**config.mk**
```make
export PLATFORM = ihp-sg13g2
export DESIGN_NAME = instr_mem_loader_flat
export DESIGN_NICKNAME = d
export VERILOG_FILES = /design/src/rtl/instr_mem_loader_if.sv /design/src/rtl/instr_mem_loader.sv /design/src/flat_wrapper.sv
export SDC_FILE = /design/constraint.sdc
export NUM_CORES = 1
export LEC_CHECK = 0
export ABC_AREA = 1
export BUFFER_PORTS_ARGS = -buffer_cell sg13g2_buf_2
export CORE_MARGIN = 30
export CORE_UTILIZATION = 54
export CTS_CLUSTER_DIAMETER = 100
export DETAILED_ROUTE_END_ITERATION = 8
export GPL_TIMING_DRIVEN = 0
export PLACE_DENSITY = 0.87
export SKIP_CTS_REPAIR_TIMING = 1
export SYNTH_ARGS = -nofsm -noshare
export SYNTH_HDL_FRONTEND = slang
export SYNTH_SLANG_ARGS = --single-unit
```
**constraint.sdc**
```tcl
create_clock -name clk -period 1.65 [get_ports clk]
set_input_delay 0.2475 -clock clk [delete_from_list [all_inputs] [get_ports clk]]
set_output_delay 0.2475 -clock clk [all_outputs]
set_load 0.05 [all_outputs]
```
**src/rtl/instr_mem_loader_if.sv**
```systemverilog
// instr_mem_loader_if: byte-stream input and instruction-memory write bus
// of the instruction memory loader.
//   master : the loader (consumes bytes, drives memory writes)
//   slave  : the environment (supplies bytes, observes memory writes)
interface instr_mem_loader_if #(
    parameter int BYTE_WIDTH    = 8,
    parameter int DATA_WIDTH    = 32,
    parameter int ADDRESS_WIDTH = 32
);
    logic                     byte_valid;
    logic [BYTE_WIDTH-1:0]    byte_data;
    logic                     byte_last;
    logic                     byte_ready;
    logic                     WE;
    logic [ADDRESS_WIDTH-1:0] A;
    logic [DATA_WIDTH-1:0]    WD;

    modport master (
        input  byte_valid, byte_data, byte_last,
        output byte_ready, WE, A, WD
    );

    modport slave (
        output byte_valid, byte_data, byte_last,
        input  byte_ready, WE, A, WD
    );
endinterface

```
**src/rtl/instr_mem_loader.sv**
```systemverilog
// instr_mem_loader: receives a program image as a little-endian byte stream,
// packs 4 bytes per word and writes the words into instruction memory from
// BASE_ADDR upward, holding the CPU in reset until the image is in place.
// Optional feature macro: LOADER_CHECKSUM_EN adds a running byte checksum
// output (modulo 2^BYTE_WIDTH sum of accepted image bytes).
module instr_mem_loader #(
    parameter int                     DATA_WIDTH    = 32,
    parameter int                     BYTE_WIDTH    = 8,
    parameter int                     ADDRESS_WIDTH = 32,
    parameter logic [ADDRESS_WIDTH-1:0] BASE_ADDR   = 32'hBFC00000,
    parameter int                     MEM_BYTES     = 4096
) (
    input  logic                   clk,
    input  logic                   rst_n,
    input  logic                   start,
    instr_mem_loader_if.master     bus,
    output logic                   busy,
    output logic                   done,
    output logic                   err,
    output logic                   cpu_hold
`ifdef LOADER_CHECKSUM_EN
    ,
    output logic [BYTE_WIDTH-1:0]  checksum
`endif
);

    localparam int CW = $clog2(MEM_BYTES + 1);
    localparam logic [CW-1:0]            FULL_COUNT = CW'(MEM_BYTES);
    localparam logic [ADDRESS_WIDTH-1:0] WORD_STEP  = ADDRESS_WIDTH'(4);

    typedef enum logic [1:0] {
        S_IDLE  = 2'd0,
        S_RECV  = 2'd1,
        S_WRITE = 2'd2,
        S_DONE  = 2'd3
    } state_t;

    state_t                   r_state;
    state_t                   w_state_nxt;
    logic [CW-1:0]            r_count;
    logic [DATA_WIDTH-1:0]    r_pack;
    logic [ADDRESS_WIDTH-1:0] r_addr;
    logic                     r_last_seen;
    logic                     r_err;
    logic                     r_byte_ready;
    logic                     r_we;
    logic                     r_busy;
    logic                     r_done;
    logic                     r_cpu_hold;

    logic                     w_xfer;
    logic                     w_ovf;
    logic                     w_start_ok;
    logic                     w_word_end;

    // Place a byte into its little-endian lane of the pack register.
    function automatic logic [DATA_WIDTH-1:0] insert_byte(
        input logic [DATA_WIDTH-1:0] pack,
        input logic [1:0]            lane,
        input logic [BYTE_WIDTH-1:0] b
    );
        logic [DATA_WIDTH-1:0] res;
        res = pack;
        case (lane)
            2'd0:    res[0*BYTE_WIDTH +: BYTE_WIDTH] = b;
            2'd1:    res[1*BYTE_WIDTH +: BYTE_WIDTH] = b;
            2'd2:    res[2*BYTE_WIDTH +: BYTE_WIDTH] = b;
            2'd3:    res[3*BYTE_WIDTH +: BYTE_WIDTH] = b;
            default: res = pack;
        endcase
        return res;
    endfunction

    assign w_xfer     = (r_state == S_RECV) && r_byte_ready && bus.byte_valid;
    // Memory is already full: any further byte cannot belong to a written word.
    assign w_ovf      = w_xfer && (r_count == FULL_COUNT);
    assign w_start_ok = start && ((r_state == S_IDLE) || (r_state == S_DONE));
    assign w_word_end = (r_count[1:0] == 2'd3) || bus.byte_last;

    // Next-state decode of the load sequencer.
    always_comb begin
        w_state_nxt = r_state;
        case (r_state)
            S_IDLE, S_DONE: begin
                if (w_start_ok) begin
                    w_state_nxt = S_RECV;
                end else begin
                    w_state_nxt = r_state;
                end
            end
            S_RECV: begin
                if (w_ovf) begin
                    w_state_nxt = S_DONE;
                end else if (w_xfer && w_word_end) begin
                    w_state_nxt = S_WRITE;
                end else begin
                    w_state_nxt = S_RECV;
                end
            end
            S_WRITE: begin
                if (r_last_seen) begin
                    w_state_nxt = S_DONE;
                end else begin
                    w_state_nxt = S_RECV;
                end
            end
            default: w_state_nxt = S_IDLE;
        endcase
    end

    // State register and status/handshake outputs registered from next state.
    always_ff @(posedge clk) begin
        if (!rst_n) begin
            r_state      <= S_IDLE;
            r_byte_ready <= 1'b0;
            r_we         <= 1'b0;
            r_busy       <= 1'b0;
            r_done       <= 1'b0;
            r_cpu_hold   <= 1'b0;
        end else begin
            r_state      <= w_state_nxt;
            r_byte_ready <= (w_state_nxt == S_RECV);
            r_we         <= (w_state_nxt == S_WRITE);
            r_busy       <= (w_state_nxt == S_RECV) || (w_state_nxt == S_WRITE);
            r_done       <= (w_state_nxt == S_DONE);
            r_cpu_hold   <= (w_state_nxt == S_RECV) || (w_state_nxt == S_WRITE);
        end
    end

    // Byte packing, byte count, write address and overflow flag.
    always_ff @(posedge clk) begin
        if (!rst_n) begin
            r_count     <= '0;
            r_pack      <= '0;
            r_addr      <= BASE_ADDR;
            r_last_seen <= 1'b0;
            r_err       <= 1'b0;
        end else if (w_start_ok) begin
            r_count     <= '0;
            r_pack      <= '0;
            r_addr      <= BASE_ADDR;
            r_last_seen <= 1'b0;
            r_err       <= 1'b0;
        end else if (w_ovf) begin
            // Overflow byte is consumed but never stored.
            r_err       <= 1'b1;
        end else if (w_xfer) begin
            r_pack      <= insert_byte(r_pack, r_count[1:0], bus.byte_data);
            r_count     <= r_count + CW'(1);
            r_last_seen <= bus.byte_last;
        end else if (r_state == S_WRITE) begin
            // Word has been presented this cycle; a short final word was
            // already zero-padded by the cleared pack register.
            r_pack      <= '0;
            r_addr      <= r_addr + WORD_STEP;
        end else begin
            r_pack      <= r_pack;
        end
    end

`ifdef LOADER_CHECKSUM_EN
    logic [BYTE_WIDTH-1:0] r_checksum;

    // Running sum of stored image bytes; overflow bytes are excluded.
    always_ff @(posedge clk) begin
        if (!rst_n) begin
            r_checksum <= '0;
        end else if (w_start_ok) begin
            r_checksum <= '0;
        end else if (w_xfer && !w_ovf) begin
            r_checksum <= r_checksum + bus.byte_data;
        end else begin
            r_checksum <= r_checksum;
        end
    end

    assign checksum = r_checksum;
`endif

    assign bus.byte_ready = r_byte_ready;
    assign bus.WE         = r_we;
    assign bus.A          = r_addr;
    assign bus.WD         = r_pack;
    assign busy           = r_busy;
    assign done           = r_done;
    assign err            = r_err;
    assign cpu_hold       = r_cpu_hold;

endmodule

```
**src/flat_wrapper.sv**
```systemverilog
// flat-port wrapper written by rule: the top's interface ports become plain ports
module instr_mem_loader_flat 
#(
    parameter int                     DATA_WIDTH    = 32,
    parameter int                     BYTE_WIDTH    = 8,
    parameter int                     ADDRESS_WIDTH = 32,
    parameter logic [ADDRESS_WIDTH-1:0] BASE_ADDR   = 32'hBFC00000,
    parameter int                     MEM_BYTES     = 4096
)
  (clk, rst_n, start, busy, done, err, cpu_hold, bus_byte_valid, bus_byte_data, bus_byte_last, bus_byte_ready, bus_WE, bus_A, bus_WD);
  instr_mem_loader_if #(.BYTE_WIDTH(BYTE_WIDTH), .DATA_WIDTH(DATA_WIDTH), .ADDRESS_WIDTH(ADDRESS_WIDTH)) bus_i ();
  input  logic clk;
  input  logic rst_n;
  input  logic start;
  output logic busy;
  output logic done;
  output logic err;
  output logic cpu_hold;
  input wire logic [$bits(bus_i.byte_valid)-1:0] bus_byte_valid;
  input wire logic [$bits(bus_i.byte_data)-1:0] bus_byte_data;
  input wire logic [$bits(bus_i.byte_last)-1:0] bus_byte_last;
  output wire logic [$bits(bus_i.byte_ready)-1:0] bus_byte_ready;
  output wire logic [$bits(bus_i.WE)-1:0] bus_WE;
  output wire logic [$bits(bus_i.A)-1:0] bus_A;
  output wire logic [$bits(bus_i.WD)-1:0] bus_WD;
  assign bus_i.byte_valid = bus_byte_valid;
  assign bus_i.byte_data = bus_byte_data;
  assign bus_i.byte_last = bus_byte_last;
  assign bus_byte_ready = bus_i.byte_ready;
  assign bus_WE = bus_i.WE;
  assign bus_A = bus_i.A;
  assign bus_WD = bus_i.WD;
  instr_mem_loader #(.DATA_WIDTH(DATA_WIDTH), .BYTE_WIDTH(BYTE_WIDTH), .ADDRESS_WIDTH(ADDRESS_WIDTH), .BASE_ADDR(BASE_ADDR), .MEM_BYTES(MEM_BYTES)) u_core (.clk(clk), .rst_n(rst_n), .start(start), .bus(bus_i), .busy(busy), .done(done), .err(err), .cpu_hold(cpu_hold));
endmodule
```
==> results.ini, run 1 <==
[run_status]
result_of_the_run = finished with violations
violations = max-fanout violations, negative setup slack

[place]
dpl-instance-area_um2 = 8120
io_buffer_count = 80
gp_congestion = 0.569
hpwlAfterDp_mm = 11.7

[die]
dieWidth_um = 171
initial_cell_density_of_the_core = 0.551
ioPinCount = 83
chipHeight_um = 171
std_cell_rows = 29
die-area_um2 = 29400
n_tap_cell = 0
design.core.area_um2 = 12200

[timing]
finalSetupViolCount = 8
final-hold-violation-count = 0
post-route-worst-setup-slack_ns = -0.196
timing.clock.skew_ns = 0.00325
timing_worst_slew_pin_value_ns = 0.388
holdWs_ns = 0.0860
layout_worst_path_cycle_share = 1.12
grt_setup_unrepaired = true
fmax_mhz = 542
slew_viol_final = 0
layout_min_cycle_time_ns = 1.85
slew_headroom = 0.845
pins_over_their_fanout_limit = 1

[logic_synthesis]
yosys.area.top_type = dfrbpq_1
ys_seq_area_frac = 0.607
yosys.area.top_type_share = 0.607
postSynthRegisterBits = 83
yosysWarningCount = 1
synth.cell_area_um2 = 6690
most_common_cell_in_the_netlist = dfrbpq_1
post_synth_num_cell_types = 27
ys_dominant_reg_cell = dfrbpq_1
synth.cells.most_frequent = dfrbpq_1, nor2_1, a21oi_1
gate_count_post_synth = 402
synth_area_per_cell_um2 = 16.7
synth.area.top_cells = dfrbpq_1, a21oi_1, nor2_1

[finish]
post-route-util = 0.735
area_delta_synth_final_pct = 33.5
finalNetCount = 649
fillers = 568
antennaDiodeCount = 0
layout-drive-gt1-share = 0.209
postLayoutCellArea_um2 = 8940

[worst_setup_path]
worstSetupPathType = flop to flop
path_max_fanout = 7
cp_num_buf_inv = 5
crit_required_ns = 1.85
sort_of_element_at_the_end_of_the_critical_path = flop
worstPathCellList = inv_4 -> nand2_2 -> nor3_2 -> nand4_1 -> nor3_2 -> nand4_1 -> buf_4 -> buf_2 -> nor2_2 -> buf_1 -> buf_1 -> a21oi_2 -> o21ai_1
cp-start-kind = flop
worstPathArrival_ns = 2.05
worst_path_dominant_cell_family = simple AND/OR/NAND/NOR gates
crit_slowest_cell = nand4_1
critical-path-max-stage-delay_ns = 0.21

[grt]
first_global_vias = 3334
grt_max_degree = 17
global_route.overflow_total = 0
grt_pass1_wl_mm = 22.1
grt_antenna_before_repair = 0
global_route.usage.total = 0.0679

[job]
drv.max_cap_violation_count = 0

[route]
remaining_drc_errors = 0
route.vias.total = 3410
dr_wl_metal3_mm = 6.45
number_of_drc_violations_after_detailed_routing_iteration_0 = 145
drtAntennaViolNets = 0
detailroute.wirelength.metal4_um = 448
routed_wire_length_mm = 14.9
routedLengthmetal2_mm = 8.04
post_drt_wl_per_cell_um = 23.1
detail_route.vias_per_cell = 5.27
firstDrtPassIters = 4

[clocking]
clock_sinks = 83
cts.path.max_buffers = 2
clock_tree.root_cell = buf_4
cts_inserted_buffers = 17
cts.htree.levels = 4
cts_tree = built
worst_setup_hold_path_clk_slew_ns = 0.03
clk-insertion-delay-late_ns = 0.34

[power_and_ir_drop]
power_leakage_uw = 0.248
power.density_cell_area_nw_per_um2 = 466
total_power_uw = 4160
peakVddDrop_uv = 4580

[worst_hold_path]
timing.hold.worst.class = input pin to flop

## report_power, final
| part | switching, uW | total (uW) | internal, uW |
|---|---|---|---|
| logic | 120 | 161 | 41.8 |
| clock network | 530 | 1290 | 755 |
| registers | 6.48 | 2710 | 2710 |
## final timing paths
check / from / end / slack [ns] / cells past startpoint
max reg2reg: u_core.r_state[0] / u_core.bus.A[28] / -0.20 / 13
min reg2reg: u_core.r_last_seen / u_core.r_last_seen / 0.30 / 2
max: u_core.r_state[0] / u_core.bus.A[28] / -0.20 / 13
min: rst_n / u_core.r_state[0] / 0.09 / 2
## metal layers
metal | vias up | share of wire | global-route usage
Metal5 | - | 0 | 0
Metal1 | 1794 | - | -
Metal2 | 1533 | 0.54 | 0.175
Metal3 | 83 | 0.43 | 0.105
Metal4 | 0 | 0.030 | 0
## layout make-up
class	count	area (um2)	area share
plain buffers	17	125	0.0140
clock buffers	17	392	0.0439
clock inverters	13	70.8	0.00792
inverters	44	249	0.0278
multi-input cells	256	2290	0.256
flip-flops and latches	83	4070	0.456
tie cells	85	617	0.0690
repair buffers	132	1120	0.125
## cells by family (layout without fill, tap and decap cells)
logic type | count (synthesis) | in the layout | synth area share
other | 2 | 85 | 0.00217
buffers and inverters | 61 | 223 | 0.0553
AO/OA/AOI/OAI | 89 | 89 | 0.124
AND/OR/NAND/NOR | 167 | 167 | 0.211
flip-flops | 83 | 83 | 0.607
## layout by cell type (no fill, tap or decap), types with 2 or more instances in the layout
master,Yosys,final
tielo,1,2
and2_1,2,2
inv_2,1,2
nand3_1,7,7
nor2_1,51,50
buf_4,0,2
o21ai_1,39,39
buf_2,0,87
buf_1,17,61
nor3_2,3,3
nor2b_1,4,3
a21o_1,5,5
buf_8,0,16
nor4_1,3,3
a21oi_1,44,43
nand4_1,5,5
nand2_2,2,10
tiehi,1,83
dfrbpq_1,83,80
nor2b_2,4,5
nand2_1,43,35
inv_1,42,54
nand2b_1,4,3
nor3_1,34,34
dfrbpq_2,0,3
nor2_2,2,3
## state kept, by name, indices dropped and copies added (netlist names)
register               flops
u_core.bus.WD             32
u_core.err                 1
u_core.bus.byte_ready      1
u_core.busy                1
u_core.bus.A              30
u_core.done                1
u_core.r_last_seen         1
u_core.bus.WE              1
u_core.r_state             2
u_core.r_count            13
## metrics by stage
stage / TNS, ns / std cells / worst slack (ns)
after global placement: -0.738 / 565 / -0.143
final: -0.988 / 647 / -0.196
after global routing: -1.98 / 647 / -0.311
after floorplan: 0 / 485 / 0.00181
after detailed placement: -1.27 / 578 / -0.202
after CTS: -1.29 / 608 / -0.210
No activity file was read; power rests on OpenSTA's default activity.
==> inputs of run 2 (changes only) <==
- CORE_UTILIZATION: 54 -> 59
- PLACE_DENSITY: 0.87 -> 0.93
- REMOVE_ABC_BUFFERS: default -> 1
- clock period: 1.65 -> 2.2 ns (I/O delays scaled with it)
==> run 2 against run 1 <==
The run ends with max-fanout violations unresolved. Sequential cell count is the same. Critical endpoint is now u_core.r_count[12]. Largest power group unchanged. Core utilization grew 2.4 points. Via count shrank 1.6%. Fmax shrank 11%. Die area shrank 5.6%. Global-route usage grew 0.52 points. Sequential share of layout area grew 2.1 points. Critical path type unchanged.
==> results.ini, run 2 (synthesis gave the netlist of run 1 again) <==
[power_and_ir_drop]
proportion_of_power_drawn_by_the_clock_network = 0.310  ; was 0.309
power_frac_seq = 0.653  ; was 0.652
total_power_uw = 3120  ; was 4160 uW
power.density_cell_area_nw_per_um2 = 366  ; was 466 nW/um2
peakVddDrop_uv = 5120  ; was 4580 uV
power_leakage_uw = 0.219  ; was 0.248 uW
internal_power_uw = 2620  ; was 3510 uW
comb_power_share = 0.036  ; was 0.039
sw_frac_of_total = 0.159  ; was 0.158
power.switching_uw = 495  ; was 656 uW

[worst_setup_path]
worstSetupPathType = flop to flop  ; unchanged
path_max_fanout = 8  ; was 7
crit_required_ns = 2.41  ; was 1.85 ns
critical_path.reg2reg.endpoint = u_core.r_count[12]  ; was u_core.bus.A[28]
sort_of_element_at_the_end_of_the_critical_path = flop  ; unchanged
cp-start-kind = flop  ; unchanged
worst_r2r_startpoint = u_core.r_state[0]  ; unchanged
rr_worst_depth = 17  ; was 13
regToRegSetupSlack_ns = 0.13  ; was -0.20 ns
worstPathArrival_ns = 2.27  ; was 2.05 ns

[timing]
layout_min_cycle_time_ns = 2.07  ; was 1.85 ns
slew_viol_final = 0  ; unchanged
slew_headroom = 0.866  ; was 0.845
grt_setup_unrepaired = false  ; was true
timing_worst_slew_pin_value_ns = 0.335  ; was 0.388 ns
fmax_mhz = 484  ; was 542 MHz
finalSetupViolCount = 0  ; was 8
holdWs_ns = 0.177  ; was 0.0860 ns
final-hold-violation-count = 0  ; unchanged
timing.clock.skew_ns = 0.00366  ; was 0.00325 ns
pins_over_their_fanout_limit = 1  ; unchanged
layout_worst_path_cycle_share = 0.939  ; was 1.12

[run_status]
violations = max-fanout violations  ; was max-fanout violations, negative setup slack
result_of_the_run = finished with violations  ; unchanged

[clocking]
clk-insertion-delay-late_ns = 0.34  ; about the same
worst_setup_hold_path_clk_slew_ns = 0.03  ; about the same
clock_tree.root_cell = buf_4  ; unchanged
clock_sinks = 83  ; unchanged
cts.htree.levels = 4  ; unchanged
cts.path.max_buffers = 2  ; unchanged
cts_inserted_buffers = 17  ; unchanged
cts_tree = built  ; unchanged

[grt]
first_global_vias = 3292  ; was 3334
busiest_layer_in_global_routing = Metal2  ; unchanged
grt_antenna_before_repair = 0  ; unchanged
use_metal2 = 0.190  ; was 0.175
grt_max_degree = 17  ; unchanged
global_route.overflow_total = 0  ; unchanged
global_route.usage.metal4 = 0.00175  ; was 0
gr-usage-metal3 = 0.110  ; was 0.105
global_route.usage.total = 0.0731  ; was 0.0679
grt_pass1_wl_mm = 22.8  ; was 22.1 mm

[route]
route.vias.total = 3354  ; was 3410
drtAntennaViolNets = 0  ; unchanged
number_of_drc_violations_after_detailed_routing_iteration_0 = 204  ; was 145
detail_route.vias_per_cell = 5.60  ; was 5.27
post_drt_wl_per_cell_um = 25.1  ; was 23.1 um
remaining_drc_errors = 0  ; unchanged
routed_wire_length_mm = 15.1  ; was 14.9 mm
firstDrtPassIters = 4  ; unchanged

[die]
dieWidth_um = 167  ; was 171 um
n_tap_cell = 0  ; unchanged
design.core.area_um2 = 11200  ; was 12200 um2
chipHeight_um = 167  ; was 171 um
die-area_um2 = 27700  ; was 29400 um2
initial_cell_density_of_the_core = 0.596  ; was 0.551
ioPinCount = 83  ; unchanged
std_cell_rows = 28  ; was 29

[place]
gp_congestion = 0.543  ; was 0.569
io_buffer_count = 80  ; unchanged
hpwlAfterDp_mm = 11.7  ; about the same

[finish]
post-route-util = 0.760  ; was 0.735
antennaDiodeCount = 0  ; unchanged
finalNetCount = 601  ; was 649
fillers = 471  ; was 568
layout-drive-gt1-share = 0.189  ; was 0.209
leading_cell_types_in_the_layout_fill_and_taps_excluded = dfrbpq_1, tiehi, buf_2, inv_1, nor2_1  ; was buf_2, tiehi, dfrbpq_1, buf_1, inv_1
flip_flop_count_of_the_largest_register_all_copies_and_words_added = 32  ; unchanged
area_delta_synth_final_pct = 27.4  ; was 33.5%

[worst_hold_path]
timing.hold.worst.class = input pin to flop  ; unchanged
min_delay_path_depth = 2  ; unchanged
whs_endpoint = u_core.r_state[0]  ; unchanged
min-delay-start = rst_n  ; unchanged

[job]
drv.max_cap_violation_count = 0  ; unchanged

[run 2: changes by cell type in the layout (fill, tap and decap cells not counted), moves of 3 or more]
cell	change
dfrbpq_2	-3
dfrbpq_1	+3
nand2_1	+8
buf_2	-7
buf_1	-42
nand2_2	-8
[run 2: worst max path at each step]
stage / start / endpoint / slack [ns] / cells past startpoint
6_report: u_core.r_state[0] / u_core.r_count[12] / 0.13 / 17
5_1_grt: u_core.r_state[0] / u_core.r_count[12] / 0.001 / 17
4_1_cts: u_core.r_state[0] / u_core.r_count[12] / 0.004 / 17
3_5_place_dp: bus_byte_valid / u_core.r_count[12] / -0.12 / 18
3_3_place_gp: start / u_core.bus.A[9] / -0.47 / 6
2_1_floorplan: u_core.r_state[0] / u_core.bus.A[31] / 0.28 / 7
[run 2: metal layers]
layer / share of wire / wire [um] / up-vias
Metal1: - / - / 1697
Metal2: 0.52 / 7800 / 1487
Metal3: 0.42 / 6360 / 170
Metal4: 0.060 / 897 / 0
Metal5: 0 / 0 / -
[run 2: area by class of cell]
cell class / count / area [um2] / share of cell area
clock buffer: 17 / 392 / 0.0460
sequential: 83 / 4070 / 0.477
inverter: 44 / 247 / 0.0289
clock inverter: 13 / 70.8 / 0.00830
tie: 85 / 617 / 0.0723
timing repair buffer: 101 / 893 / 0.105
multi-input combinational: 256 / 2240 / 0.263
[run 2: worst max-delay path: stages (launching register included)]
cell	delay, ns
dfrbpq_1	0.24
nand2_2	0.09
nor2_2	0.09
buf_4	0.14
buf_4	0.13
nand2b_1	0.09
nor2b_2	0.08
nand2_1	0.09
nor2b_2	0.08
nand2_1	0.08
nor2b_1	0.13
nand2_1	0.12
nor2b_2	0.10
nand2_1	0.10
nor2b_2	0.08
nand2_1	0.11
o21ai_1	0.11
a21oi_1	0.06
[run 2: power by group through the flow]
stage,clock network (uW),logic (uW),registers [uW]
after floorplan,0,47.8,2070
after global placement,0,94.7,2060
after detailed placement,0,108,2060
after CTS,983,109,2040
after global routing,1040,125,2040
final,968,113,2040
[run 2: per-stage QoR]
| stage | setup WS (ns) | setup TNS (ns) | instances | instance area, um2 |
|---|---|---|---|---|
| 2_1_floorplan | 0.282 | 0 | 468 | 7170 |
| 3_3_place_gp | -0.471 | -17.59 | 548 | 7900 |
| 3_5_place_dp | -0.117 | -0.139 | 569 | 8050 |
| 4_1_cts | 0.00444 | 0 | 599 | 8510 |
| 5_1_grt | 0.000953 | 0 | 599 | 8530 |
| 6_report | 0.135 | 0 | 599 | 8530 |
==> inputs of run 3 (changes only) <==
- CTS_BUF_LIST: default -> sg13g2_buf_16
- MAX_ROUTING_LAYER: default -> Metal4
==> run 3 against run 2 <==
The run still ends with max-fanout violations unresolved. First-iteration DRC count decreased by 25%. Non-clock buffer count unchanged. Sequential cell count unchanged. Power increased by 21%. Sequential share of layout area shrank 2.1 points. Critical path depth unchanged. Sequential power about the same. Global-route usage up 2.8 points. Die area unchanged. Core utilization grew 3.4 points. Clock-buffer cell count unchanged. Via count down 1.4%.
==> results.ini, run 3 (synthesis gave the netlist of run 1 again) <==
[worst_hold_path]
min-delay-start = u_core.err  ; was rst_n
min_delay_path_depth = 2  ; unchanged
timing.hold.worst.class = flop to flop  ; was input pin to flop
whs_endpoint = u_core.err  ; was u_core.r_state[0]

[die]
die-area_um2 = 27700  ; unchanged
std_cell_rows = 28  ; unchanged
n_tap_cell = 0  ; unchanged
dieWidth_um = 167  ; unchanged
ioPinCount = 83  ; unchanged
chipHeight_um = 167  ; unchanged
design.core.area_um2 = 11200  ; unchanged
initial_cell_density_of_the_core = 0.596  ; unchanged

[grt]
first_global_vias = 3327  ; was 3292
grt_max_degree = 17  ; unchanged
global_route.overflow_total = 0  ; unchanged
grt_pass1_wl_mm = 22.9  ; was 22.8 mm
global_route.usage.total = 0.101  ; was 0.0731
grt_antenna_before_repair = 0  ; unchanged

[finish]
flip_flop_count_of_the_largest_register_all_copies_and_words_added = 32  ; unchanged
finalNetCount = 601  ; unchanged
post-route-util = 0.794  ; was 0.760
antennaDiodeCount = 0  ; unchanged
layout-drive-gt1-share = 0.192  ; was 0.189
leading_cell_types_in_the_layout_fill_and_taps_excluded = dfrbpq_1, tiehi, buf_2, inv_1, nor2_1  ; unchanged
post_route_insts_no_fill = 599  ; unchanged
area_delta_synth_final_pct = 33.2  ; was 27.4%
fillers = 409  ; was 471

[power_and_ir_drop]
power.switching_uw = 590  ; was 495 uW
peakVddDrop_uv = 5000  ; was 5120 uV
power_leakage_uw = 0.213  ; was 0.219 uW
internal_power_uw = 3190  ; was 2620 uW
comb_power_share = 0.030  ; was 0.036
proportion_of_power_drawn_by_the_clock_network = 0.430  ; was 0.310
power_frac_seq = 0.540  ; was 0.653
sw_frac_of_total = 0.156  ; was 0.159
power.density_cell_area_nw_per_um2 = 424  ; was 366 nW/um2

[worst_setup_path]
sort_of_element_at_the_end_of_the_critical_path = flop  ; unchanged
critical_path.reg2reg.endpoint = u_core.r_count[12]  ; unchanged
worstPathArrival_ns = 2.15  ; was 2.27 ns
path_max_fanout = 8  ; unchanged
rr_worst_depth = 17  ; unchanged
crit_required_ns = 2.29  ; was 2.41 ns
regToRegSetupSlack_ns = 0.14  ; was 0.13 ns
critical_path_origin = u_core.r_state[0]  ; unchanged
worst_r2r_startpoint = u_core.r_state[0]  ; unchanged
critical-path-max-stage-delay_ns = 0.24  ; about the same
cp-start-kind = flop  ; unchanged
worst_path_dominant_cell_family = simple AND/OR/NAND/NOR gates  ; unchanged
worstSetupPathType = flop to flop  ; unchanged
crit_slowest_cell = dfrbpq_1  ; unchanged
cp_num_buf_inv = 2  ; unchanged
worstPathCellList = nand2_2 -> nor2_2 -> buf_4 -> buf_4 -> nand2b_1 -> nor2b_2 -> nand2_1 -> nor2b_2 -> nand2_1 -> nor2b_2 -> nand2_1 -> nor2b_2 -> nand2_1 -> nor2b_2 -> nand2_1 -> o21ai_1 -> a21oi_1  ; was nand2_2 -> nor2_2 -> buf_4 -> buf_4 -> nand2b_1 -> nor2b_2 -> nand2_1 -> nor2b_2 -> nand2_1 -> nor2b_1 -> nand2_1 -> nor2b_2 -> nand2_1 -> nor2b_2 -> nand2_1 -> o21ai_1 -> a21oi_1

[clocking]
cts.htree.levels = 4  ; unchanged
cts_inserted_buffers = 17  ; unchanged
cts_tree = built  ; unchanged
clock_sinks = 83  ; unchanged
clk-insertion-delay-late_ns = 0.22  ; was 0.34 ns
cts.path.max_buffers = 2  ; unchanged
worst_setup_hold_path_clk_slew_ns = 0.02  ; was 0.03 ns
clock_tree.root_cell = buf_16  ; was buf_4

[timing]
slew_headroom = 0.849  ; was 0.866
final-hold-violation-count = 0  ; unchanged
pins_over_their_fanout_limit = 1  ; unchanged
layout_min_cycle_time_ns = 2.06  ; was 2.07 ns
layout_worst_path_cycle_share = 0.936  ; was 0.939
slew_viol_final = 0  ; unchanged
timing.clock.skew_ns = 0.0115  ; was 0.00366 ns
fmax_mhz = 486  ; was 484 MHz
timing_worst_slew_pin_value_ns = 0.379  ; was 0.335 ns
grt_setup_unrepaired = false  ; unchanged
finalSetupViolCount = 0  ; unchanged

[route]
drtAntennaViolNets = 0  ; unchanged
route.vias.total = 3306  ; was 3354
post_drt_wl_per_cell_um = 25.2  ; was 25.1 um
firstDrtPassIters = 4  ; unchanged
routed_wire_length_mm = 15.1  ; about the same
detail_route.vias_per_cell = 5.52  ; was 5.60
remaining_drc_errors = 0  ; unchanged
number_of_drc_violations_after_detailed_routing_iteration_0 = 154  ; was 204

[run_status]
result_of_the_run = finished with violations  ; unchanged
violations = max-fanout violations  ; unchanged

[place]
cells_after_dpl = 569  ; unchanged
io_buffer_count = 80  ; unchanged
gp_congestion = 0.675  ; was 0.543
hpwlAfterDp_mm = 11.7  ; unchanged

[job]
drv.max_cap_violation_count = 0  ; unchanged

## run 3: cell types whose count changed in the layout (fill, tap and decap cells not counted)
cell     delta
buf_16     +17
buf_8      -16
buf_1       -1
buf_2       +1
buf_4       -1
nor2b_1     -1
nor2b_2     +1
## run 3: layout make-up
type / instances / area (um2) / share of cell area
repair buffers: 101 / 894 / 0.100
inverters: 44 / 247 / 0.0277
multi-input cells: 256 / 2250 / 0.252
flip-flops and latches: 83 / 4070 / 0.456
clock buffers: 17 / 771 / 0.0865
clock inverters: 13 / 70.8 / 0.00794
tie cells: 85 / 617 / 0.0692
## run 3: layer usage
layer   vias up  GRT usage  wire length (um)
Metal4        0    0.00271               744
Metal1     1698          -                 -
Metal5        -          -                 0
Metal2     1466      0.188              7880
Metal3      142      0.110              6490
## run 3: worst min-delay path: cells and delay by family, from the launching register on
family	cells	cell delay [ns]
flops	1	0.17
compound gates	1	0.05
buf+inv	1	0.03
## run 3: power groups by stage
stage	registers (uW)	clock network, uW	logic, uW
final	2040	1630	114
after global routing	2040	1700	125
after CTS	2040	1650	109
after detailed placement	2060	0	108
after global placement	2060	0	94.7
after floorplan	2070	0	47.8
## run 3: how the worst max path moves through the flow
stage / endpoint / depth (start not counted) / slack [ns]
global placement: u_core.bus.A[9] / 6 / -0.47
finish: u_core.r_count[12] / 17 / 0.14
CTS: u_core.r_count[12] / 17 / -0.04
detailed placement: u_core.r_count[12] / 18 / -0.12
floorplan: u_core.bus.A[31] / 7 / 0.28
global route: u_core.r_count[12] / 17 / 0.04
## run 3: per-stage QoR
stage	cell area (um2)	total power [uW]	hold slack, ns	TNS [ns]	worst slack (ns)
6_report	8910	3780	0.295	0	0.142
5_1_grt	8910	3860	0.295	0	0.0431
4_1_cts	8890	3800	0.284	-0.0388	-0.0388
3_5_place_dp	8050	2170	0.294	-0.139	-0.117
3_3_place_gp	7900	2150	0.286	-17.59	-0.471
2_1_floorplan	7170	2120	0.269	0	0.282
